$ cat config.mk
export PLATFORM = ihp-sg13g2
export DESIGN_NAME = mx_vector_loader
export DESIGN_NICKNAME = d
export VERILOG_FILES = /design/src/rtl/mx_format_pkg.sv /design/src/rtl/mx_vector_loader.sv
export SDC_FILE = /design/constraint.sdc
export NUM_CORES = 1
export LEC_CHECK = 0
export BUFFER_PORTS_ARGS = -buffer_cell sg13g2_buf_2
export CAP_MARGIN = 10
export CORE_ASPECT_RATIO = 1.2
export CORE_MARGIN = 20
export CORE_UTILIZATION = 50
export CTS_CLUSTER_SIZE = 6
export DETAILED_ROUTE_END_ITERATION = 16
export PLACE_DENSITY = 0.88
export SLEW_MARGIN = 5
export SYNTH_ARGS = -nofsm -noshare
export SYNTH_HDL_FRONTEND = slang
export SYNTH_SLANG_ARGS = --single-unit
$ cat constraint.sdc
create_clock -name clk -period 1.9 [get_ports clk]
set_clock_uncertainty 0.15 [all_clocks]
set_input_delay 0.57 -clock clk [delete_from_list [all_inputs] [get_ports clk]]
set_output_delay 0.57 -clock clk [all_outputs]
set_load 0.02 [all_outputs]
$ cat src/rtl/mx_format_pkg.sv
// Shared MX format definitions: block geometry, element format codes and
// per-format helpers used by the MX ALU front-end.
package mx_format_pkg;

    localparam int SCALING_BLOCK_SIZE  = 32;
    localparam int SCALE_BITS          = 8;
    localparam int ELEM_REGION_BITS    = 256;
    localparam int LARGEST_VECTOR_SIZE = ELEM_REGION_BITS + SCALE_BITS;

    // Element format codes; 6 and 7 are unassigned and treated as illegal.
    typedef enum logic [2:0] {
        MX_E5M2 = 3'd0,
        MX_E4M3 = 3'd1,
        MX_E3M2 = 3'd2,
        MX_E2M3 = 3'd3,
        MX_E2M1 = 3'd4,
        MX_INT8 = 3'd5
    } t_mx_format;

    // Element width in bits; illegal codes fall back to the widest layout.
    function automatic logic [3:0] mx_elem_bits(t_mx_format fmt);
        case (fmt)
            MX_E3M2, MX_E2M3: mx_elem_bits = 4'd6;
            MX_E2M1:          mx_elem_bits = 4'd4;
            default:          mx_elem_bits = 4'd8;
        endcase
    endfunction

    function automatic logic mx_fmt_legal(t_mx_format fmt);
        case (fmt)
            MX_E5M2, MX_E4M3, MX_E3M2, MX_E2M3, MX_E2M1, MX_INT8: mx_fmt_legal = 1'b1;
            default:                                              mx_fmt_legal = 1'b0;
        endcase
    endfunction

endpackage

$ cat src/rtl/mx_vector_loader.sv
// Deserializes one MX block (scale beat + W element beats) from a 32-bit
// valid/ready stream into a single 264-bit vector held until consumed.
module mx_vector_loader
    import mx_format_pkg::*;
#(
    parameter int  IN_WIDTH  = SCALING_BLOCK_SIZE,
    localparam int VEC_WIDTH = LARGEST_VECTOR_SIZE
) (
    input  logic                 clk,
    input  logic                 rst_n,
    input  logic                 in_valid,
    output logic                 in_ready,
    input  logic [IN_WIDTH-1:0]  in_data,
    input  logic [2:0]           in_fmt,
    output logic                 out_valid,
    input  logic                 out_ready,
    output logic [VEC_WIDTH-1:0] out_vector,
    output logic [2:0]           out_fmt,
    output logic                 out_err
);

    // Beat placement assumes one word per 32-element scaling block row.
    if (IN_WIDTH != SCALING_BLOCK_SIZE) begin : g_width_check
        $error("mx_vector_loader: IN_WIDTH must equal SCALING_BLOCK_SIZE (32)");
    end

    typedef enum logic [1:0] {
        ST_SCALE = 2'd0,
        ST_ELEMS = 2'd1,
        ST_FULL  = 2'd2
    } t_state;

    t_state               state_q;
    t_state               state_d;
    logic [2:0]           cnt_q;
    logic [VEC_WIDTH-1:0] vec_q;
    logic [2:0]           fmt_q;
    logic                 err_q;

    logic                 in_fire;
    logic [3:0]           elem_bits;
    logic                 last_beat;

    // Handshake flags depend on the state register only.
    assign in_ready  = (state_q != ST_FULL);
    assign out_valid = (state_q == ST_FULL);
    assign in_fire   = in_valid && in_ready;

    // Beat count equals element width, taken from the latched format.
    assign elem_bits = mx_elem_bits(t_mx_format'(fmt_q));
    assign last_beat = ({1'b0, cnt_q} == (elem_bits - 4'd1));

    assign out_vector = vec_q;
    assign out_fmt    = fmt_q;
    assign out_err    = err_q;

    // State register with synchronous reset.
    always_ff @(posedge clk) begin
        // NOTE: sequential state uses non-blocking assignments so every
        // register samples pre-edge values regardless of statement order.
        if (!rst_n) begin
            state_q <= ST_SCALE;
        end else begin
            state_q <= state_d;
        end
    end

    // Next-state logic: scale beat, W element beats, then hold until drained.
    always_comb begin
        // NOTE: default first so no path through the case leaves state_d
        // unassigned, which would otherwise infer a latch.
        state_d = state_q;
        case (state_q)
            ST_SCALE: if (in_fire)              state_d = ST_ELEMS;
            ST_ELEMS: if (in_fire && last_beat) state_d = ST_FULL;
            ST_FULL:  if (out_ready)            state_d = ST_SCALE;
            default:                            state_d = ST_SCALE;
        endcase
    end

    // Datapath: latch scale/format on the scale beat, then fill element words.
    always_ff @(posedge clk) begin
        // NOTE: the vector is plain flops, not a RAM, so it is reset along
        // with the control state; a partial block never survives reset.
        if (!rst_n) begin
            vec_q <= '0;
            cnt_q <= '0;
            fmt_q <= '0;
            err_q <= 1'b0;
        end else if (in_fire) begin
            if (state_q == ST_SCALE) begin
                vec_q <= {in_data[SCALE_BITS-1:0], {ELEM_REGION_BITS{1'b0}}};
                fmt_q <= in_fmt;
                err_q <= !mx_fmt_legal(t_mx_format'(in_fmt));
                cnt_q <= '0;
            end else begin
                vec_q[{cnt_q, 5'b00000} +: IN_WIDTH] <= in_data;
                cnt_q <= cnt_q + 3'd1;
            end
        end
    end

endmodule

==> impl_metrics.env, run 1 <==
export IMPL_drive_gt1_share_pct=21.0
export IMPL_post_cts_resized=0
export IMPL_clk_pin_slew_ns=0.03
export IMPL_critPathLaunchType="flip-flop"
export IMPL_grt_usage_pct=11.6
export IMPL_grt_pass1_vias=11017
export IMPL_worst_setup_path_type="reg2out"
export IMPL_synth_cell_types=32
export IMPL_setup_tns_ns=0
export IMPL_min_path_type="reg2reg"
export IMPL_antenna_left=0
export IMPL_drt_total_wl_um=58400
export IMPL_worst_ep_arrival_time_ns=1.05
export IMPL_wl_per_cell_um=29.5
export IMPL_tightest_slew_ns=0.303
export IMPL_place_area_mm2=0.0278
export IMPL_yosysTopAreaCell="dfrbpq_1"
export IMPL_io_buffer_count=308
export IMPL_ir_drop_mv=13.1
export IMPL_crit_fanout=6
export IMPL_drc=0
export IMPL_hold_worst_slack_ns=0.141
export IMPL_fanout_violations=0
export IMPL_place_hpwl_um=46300
export IMPL_synth_cells=1312
export IMPL_finalCritPeriodShare_pct=93.4
export IMPL_netlist_area_mm2=0.0229
export IMPL_yosys_register_bits=273
export IMPL_root_buffer="buf_8"
export IMPL_synth_area_leaders="dfrbpq_1 58%, nand2_1 11%, o21ai_1 6.7%"
export IMPL_cap_violations=0
export IMPL_drv_slew=0
export IMPL_num_antenna_cells=0
export IMPL_ctsHoldBuffers=0
export IMPL_power_density_mw_per_mm2=474
export IMPL_cts_sinks=273
export IMPL_end_kind="output port"
export IMPL_antenna_found_initial=0
export IMPL_clk_latency_ns=0.32
export IMPL_drt_pass1_iter_count=5
export IMPL_synthToLayoutAreaGrowth_pct=32.0
export IMPL_vias=11066
export IMPL_die_x_um=235
export IMPL_vias_per_cell=5.59
export IMPL_max_freq_ghz=0.564
export IMPL_htreeDepth=3
export IMPL_yosys_warnings=1
export IMPL_status="completed"
export IMPL_design_area_mm2=0.0303
export IMPL_grt_overflow=0
export IMPL_slew_headroom_pct=87.9
export IMPL_clock_path_buffers=3
export IMPL_rows=61
export IMPL_synthFlopType="dfrbpq_1"
export IMPL_rsz0062_at_grt="false"
export IMPL_cp_data_required_time_ns=1.18
export IMPL_layout_nets=2019
export IMPL_finalWeightedCongestion=0.565
export IMPL_postCtsSetupBuffers=0
export IMPL_io_pins=309
export IMPL_yosysSeqAreaShare_pct=58.4
export IMPL_dieArea_mm2=0.0646
export IMPL_cts_tree="built"
export IMPL_finalHoldViolCount=0
export IMPL_synth_area_per_cell_um2=17.5
export IMPL_start_util_pct=51.0
export IMPL_yosys_area_top_type_share_pct=58.4
export IMPL_grt_pass1_wl_um=86000
export IMPL_numCtsBuffers=55
export IMPL_setup_viol_count_final=0
export IMPL_taps=0
export IMPL_period_minus_slack_ns=1.77
export IMPL_first_iter_violations=792
export IMPL_total_leakage_power_uw=1.15
export IMPL_die_h_um=275
export IMPL_core_area_mm2=0.0449
export IMPL_grt_max_degree=9
## critical path: stages (launching register included)
cell	delay (ns)
dfrbpq_1	0.22
buf_1	0.14
nor2b_1	0.14
inv_1	0.11
buf_2	0.12
## metal layers
| layer | wire (um) | vias up | part of all wire (%) | global-route usage (%) |
|---|---|---|---|---|
| Metal1 | - | 5546 | - | - |
| Metal2 | 30700 | 5110 | 53 | 30.2 |
| Metal3 | 24500 | 408 | 42 | 17.1 |
| Metal4 | 3200 | 2 | 5.5 | 0.664 |
| Metal5 | 9 | - | 0.015 | 0 |
## cell usage in the layout, fill, tap and decap left out
master	count
inv_2	1
nand2_2	2
mux2_1	65
nor2_2	1
and2_1	131
nor3_1	1
nand3_1	44
a22oi_1	2
a21oi_2	2
inv_1	3
nand4_1	4
dfrbpq_1	273
o21ai_1	169
nand2b_1	3
nand2_1	340
nand2b_2	2
a21o_1	34
nand3b_1	2
nor2b_1	4
tiehi	273
buf_16	48
inv_4	1
buf_4	5
buf_2	330
nor2_1	72
or2_1	1
buf_8	21
a21oi_1	16
nor3_2	2
nor4_1	1
nor4_2	2
buf_1	126
## metrics by stage
step | power, uW | setup slack (ns) | std cells | utilization, %
floorplan | 8300 | 0.331 | 1584 | -
global placement | 8490 | 0.181 | 1923 | 62.0
detailed placement | 8510 | 0.140 | 1923 | 62.0
CTS | 14300 | 0.102 | 1981 | 67.3
global route | 14600 | 0.00180 | 1981 | 67.3
finish | 14300 | 0.126 | 1981 | 67.3
## cells in the mapped netlist (all sizes together), types with 4 or more instances
master  number
nand2      342
dfrbpq     273
o21ai      169
buf        133
and2       131
nor2        73
mux2        65
nand3       44
a21o        34
a21oi       18
inv          5
nand2b       5
nand4        4
nor2b        4
## cells by family (layout without fill, tap and decap cells)
group	count (synthesis)	in the layout	share of synthesized area, %
AOI/OAI and AO/OA	223	223	9.43
muxes	65	65	5.15
other	1	273	0.0317
buffers and inverters	138	535	5.76
DFF	273	273	58.4
and+or+nand+nor	612	612	21.3
## final timing paths
path                       start               to  slack, ns  cells past startpoint
hold reg to reg   out_vector[69]   out_vector[69]       0.14                      2
hold / removal    out_vector[69]   out_vector[69]       0.14                      2
setup reg to reg      state_q[0]  out_vector[249]       0.31                      7
setup / recovery      state_q[0]         in_ready       0.13                      4
## where the power goes
part	internal, uW	total (uW)	switching, uW
registers	7850	7870	21.6
logic	184	601	417
clock network	4030	5870	1840
total	12100	14300	2280
## final cells by class
| cell class | instances | area, um^2 |
|---|---|---|
| Clock buffer | 58 | 2410 |
| Fill cell | 2041 | 14700 |
| Inverter | 5 | 34.5 |
| Multi-Input combinational cell | 900 | 8220 |
| Sequential cell | 273 | 13400 |
| Tie cell | 273 | 1980 |
| Timing Repair Buffer | 472 | 4240 |
## registers in the layout, summed over array words and instances, names as in the netlist
signal      count
cnt_q           3
out_vector    264
out_err         1
out_fmt         3
state_q         2
Note: power is estimated with default switching activity, not from simulation.
==> run 2, diff against run 1 <==
- PLACE_DENSITY: 0.88 -> 0.79
==> impl_metrics.env, run 2 (synthesis results as in run 1) <==
export IMPL_status="completed"
export IMPL_io_buffer_count=308
export IMPL_start_util_pct=51.0
export IMPL_total_leakage_power_uw=1.12
export IMPL_htreeDepth=3
export IMPL_startpoint="state_q[0]"
export IMPL_core_area_mm2=0.0449
export IMPL_vias_per_cell=5.44
export IMPL_clk_pin_slew_ns=0.02
export IMPL_drc=0
export IMPL_drt_total_wl_um=56300
export IMPL_layout_nets=2024
export IMPL_fin_total_pwr_uw=14300
export IMPL_rrSetupSlack_ns=0.32
export IMPL_tightest_slew_ns=0.350
export IMPL_crit_cells=4
export IMPL_min_path_type="reg2reg"
export IMPL_postCtsSetupBuffers=0
export IMPL_max_freq_ghz=0.550
export IMPL_wl_per_cell_um=28.4
export IMPL_setup_viol_count_final=0
export IMPL_rows=61
export IMPL_first_iter_violations=555
export IMPL_worst_path_buf_inv=3
export IMPL_cp_slowest_cell="dfrbpq_1"
export IMPL_crit_family="buffers and inverters"
export IMPL_taps=0
export IMPL_grt_overflow=0
export IMPL_design_area_mm2=0.0303
export IMPL_worst_setup_path_type="reg2out"
export IMPL_synthToLayoutAreaGrowth_pct=32.0
export IMPL_cts_sinks=273
export IMPL_setup_tns_ns=0
export IMPL_fanout_violations=0
export IMPL_cp_data_required_time_ns=1.18
export IMPL_finalCritPeriodShare_pct=95.7
export IMPL_end_kind="output port"
export IMPL_root_buffer="buf_8"
export IMPL_ff2ff_path_depth=7
export IMPL_place_area_mm2=0.0278
export IMPL_grt_pass1_vias=10910
export IMPL_rsz0062_at_grt="false"
export IMPL_seq_power_share_pct=54.9
export IMPL_drt_pass1_iter_count=5
export IMPL_clk_latency_ns=0.31
export IMPL_drive_gt1_share_pct=20.8
export IMPL_period_minus_slack_ns=1.82
export IMPL_p_sw_uw=2280
export IMPL_ir_drop_mv=12.8
export IMPL_place_hpwl_um=45200
export IMPL_finalWeightedCongestion=0.559
export IMPL_worst_ep_arrival_time_ns=1.10
export IMPL_ctsHoldBuffers=0
export IMPL_cap_violations=0
export IMPL_crit_chain="buf_1 -> nor2b_1 -> inv_1 -> buf_2"
export IMPL_r2r_end="out_vector[232]"
export IMPL_clockPowerShare_pct=41.0
export IMPL_drv_slew=0
export IMPL_comb_power_share_pct=4.1
export IMPL_num_antenna_cells=0
export IMPL_max_stage_delay_ns=0.25
export IMPL_vias=10795
export IMPL_crit_fanout=8
export IMPL_clock_path_buffers=3
export IMPL_finalHoldViolCount=0
export IMPL_io_pins=309
export IMPL_antenna_found_initial=0
export IMPL_critPathLaunchType="flip-flop"
export IMPL_stdcell_count=1986
export IMPL_power_density_mw_per_mm2=474
export IMPL_final_common_cell="nand2_1"
export IMPL_place_inst=1928
export IMPL_numCtsBuffers=55
export IMPL_dieArea_mm2=0.0646
export IMPL_grt_usage_pct=11.2
export IMPL_reg2reg_from="state_q[0]"
export IMPL_final_cell_mix="340 x nand2_1, 332 x buf_2, 273 x dfrbpq_1, 273 x tiehi, 169 x o21ai_1"
export IMPL_setup_ws_ns=0.0820
export IMPL_grt_max_degree=9
export IMPL_die_x_um=235
export IMPL_hold_path_startpoint="out_vector[123]"
export IMPL_crit_end="in_ready"
export IMPL_antenna_left=0
export IMPL_largest_reg_flops=264
export IMPL_die_h_um=275
export IMPL_cts_tree="built"
export IMPL_sw_frac_of_total_pct=15.9
export IMPL_slew_headroom_pct=86.1
export IMPL_post_place_ws_ns=0.162
export IMPL_post_cts_resized=0
export IMPL_grt_pass1_wl_um=82700
export IMPL_p_int_uw=12100
==> run 2: cell type report <==
cell class,count,area [um^2]
clock buffers,58,2410
fillers,2168,14700
inverters,5,34.5
multi-input cells,900,8220
flip-flops and latches,273,13400
tie cells,273,1980
repair buffers,477,4230
==> run 2: how the worst min path moves through the flow <==
| stage | endpoint | slack, ns | cells past startpoint |
|---|---|---|---|
| 4_1_cts | out_vector[126] | 0.14 | 2 |
| 3_3_place_gp | out_vector[25] | 0.13 | 2 |
| 3_5_place_dp | out_vector[38] | 0.13 | 2 |
| 5_1_grt | out_vector[86] | 0.15 | 2 |
| 6_report | out_vector[123] | 0.14 | 2 |
| 2_1_floorplan | state_q[0] | 0.18 | 3 |
==> run 2: metrics by stage <==
stage / util, % / hold slack, ns
floorplan: - / 0.177
detailed placement: 62.0 / 0.134
global route: 67.3 / 0.149
global placement: 62.0 / 0.132
CTS: 67.3 / 0.142
finish: 67.3 / 0.138
==> run 2: worst min-delay path: cells and delay by family (launching register included) <==
family	cells	cell delay, ns
AO/OA/AOI/OAI	1	0.05
AND/OR/NAND/NOR	1	0.04
flip-flops	1	0.17
==> run 2: power by group through the flow <==
stage	sequential, uW	clock [uW]	combinational, uW
CTS	7870	5910	574
global placement	7920	0	564
floorplan	7940	0	355
global route	7870	6120	646
detailed placement	7930	0	570
finish	7870	5880	586
==> run 2: per-layer routing <==
layer   routed length, um  global-route usage, %  vias to the layer above  part of all wire (%)
Metal5                  5                      0                        -                0.0089
Metal3              24700                   17.5                      287                    44
Metal1                  -                      -                     5546                     -
Metal4               2170                  0.538                        2                   3.9
Metal2              29500                   27.8                     4960                    52
==> run 3, diff against run 2 <==
- RECOVER_POWER: default -> 25
==> impl_metrics.env, run 3 (synthesis results as in run 1) <==
export IMPL_status="completed"
export IMPL_critPathLaunchType="flip-flop"
export IMPL_synthToLayoutAreaGrowth_pct=30.8
export IMPL_wl_per_cell_um=28.3
export IMPL_clock_path_buffers=3
export IMPL_busiest_layer="Metal2"
export IMPL_num_antenna_cells=0
export IMPL_use_metal3_pct=17.5
export IMPL_end_kind="output port"
export IMPL_grt_overflow=0
export IMPL_worst_path_buf_inv=3
export IMPL_largest_reg_flops=264
export IMPL_max_stage_delay_ns=0.25
export IMPL_crit_chain="buf_1 -> nor2b_1 -> inv_1 -> buf_2"
export IMPL_drv_slew=0
export IMPL_hold_path_startpoint="out_vector[51]"
export IMPL_grt_pass1_wl_um=82700
export IMPL_crit_fanout=8
export IMPL_grt_usage_pct=11.2
export IMPL_die_x_um=235
export IMPL_final_common_cell="nand2_1"
export IMPL_rrSetupSlack_ns=0.32
export IMPL_cp_slowest_cell="dfrbpq_1"
export IMPL_ff2ff_path_depth=7
export IMPL_worst_ep_arrival_time_ns=1.11
export IMPL_slew_headroom_pct=85.9
export IMPL_dieArea_mm2=0.0646
export IMPL_root_buffer="buf_8"
export IMPL_ctsHoldBuffers=0
export IMPL_first_iter_violations=614
export IMPL_fin_util_pct=66.7
export IMPL_finalHoldViolCount=0
export IMPL_fanout_violations=0
export IMPL_final_cell_mix="340 x nand2_1, 273 x dfrbpq_1, 273 x tiehi, 259 x buf_1, 210 x buf_2"
export IMPL_place_inst=1928
export IMPL_drive_gt1_share_pct=14.6
export IMPL_grt_max_degree=9
export IMPL_min_to="out_vector[51]"
export IMPL_setup_tns_ns=0
export IMPL_period_minus_slack_ns=1.83
export IMPL_clk_pin_slew_ns=0.02
export IMPL_antenna_found_initial=0
export IMPL_start_util_pct=51.0
export IMPL_vias_per_cell=5.44
export IMPL_reg2reg_from="state_q[0]"
export IMPL_cts_tree="built"
export IMPL_clk_latency_ns=0.31
export IMPL_cts_sinks=273
export IMPL_cp_data_required_time_ns=1.18
export IMPL_post_cts_resized=0
export IMPL_grt_pass1_vias=10910
export IMPL_postCtsSetupBuffers=0
export IMPL_total_leakage_power_uw=1.11
export IMPL_grt_use_metal4_pct=0.538
export IMPL_drt_pass1_iter_count=5
export IMPL_r2r_end="out_vector[232]"
export IMPL_cap_violations=0
export IMPL_io_buffer_count=308
export IMPL_stdcell_count=1986
export IMPL_metal2_usage_pct=27.8
export IMPL_drc=0
export IMPL_io_pins=309
export IMPL_crit_family="buffers and inverters"
export IMPL_nFillCells=2233
export IMPL_finalWeightedCongestion=0.559
export IMPL_tightest_slew_ns=0.354
export IMPL_numCtsBuffers=55
export IMPL_die_h_um=275
export IMPL_max_freq_ghz=0.546
export IMPL_vias=10795
export IMPL_place_hpwl_um=45200
export IMPL_setup_viol_count_final=0
export IMPL_rsz0062_at_grt="false"
export IMPL_htreeDepth=3
export IMPL_hold_path_depth=2
export IMPL_ir_drop_mv=12.8
export IMPL_drt_total_wl_um=56200
export IMPL_layout_nets=2024
export IMPL_worst_setup_path_type="reg2out"
export IMPL_power_density_mw_per_mm2=477
export IMPL_taps=0
export IMPL_core_area_mm2=0.0449
export IMPL_min_path_type="reg2reg"
export IMPL_finalCritPeriodShare_pct=96.5
export IMPL_rows=61
export IMPL_antenna_left=0
run 3: area by class of cell:
cell class	instances	area, um^2	area share [%]
Clock buffer	58	2410	8.05
Sequential cell	273	13400	44.6
Inverter	5	34.5	0.115
Tie cell	273	1980	6.61
Timing Repair Buffer	477	3960	13.2
Multi-Input combinational cell	900	8220	27.4
run 3: per-stage QoR:
step / hold slack (ns) / cell area [um^2] / worst slack [ns] / power, uW
after floorplan: 0.177 / 24900 / 0.331 / 8300
after global placement: 0.132 / 27800 / 0.229 / 8490
after detailed placement: 0.134 / 27800 / 0.162 / 8500
after CTS: 0.142 / 30300 / 0.0798 / 14300
after global routing: 0.147 / 30000 / 0.00491 / 14600
final: 0.138 / 30000 / 0.0674 / 14300
run 3: worst reg2reg max path: stages (launching register included):
cell and delay (ns):
dfrbpq_1 0.25, or2_1 0.20, buf_1 0.15, a21oi_1 0.13
buf_1 0.18, buf_1 0.19, buf_1 0.13, o21ai_1 0.08
run 3: worst max-delay path by stage:
stage / startpoint / end / slack (ns) / cells past startpoint
2_1_floorplan: in_valid / out_vector[162] / 0.33 / 6
3_3_place_gp: in_valid / out_vector[177] / 0.23 / 6
3_5_place_dp: in_valid / out_vector[91] / 0.16 / 7
4_1_cts: state_q[0] / in_ready / 0.08 / 4
5_1_grt: state_q[0] / in_ready / 0.005 / 4
6_report: state_q[0] / in_ready / 0.07 / 4
run 3: power breakdown:
part | internal, uW | switching [uW] | total [uW]
logic | 168 | 406 | 575
registers | 7850 | 20.1 | 7870
clock network | 4030 | 1840 | 5870
run 3: routing by layer:
layer / wire [um] / up-vias
Metal4: 2220 / 7
Metal3: 24600 / 286
Metal1: - / 5545
Metal2: 29300 / 4957
Metal5: 75 / -
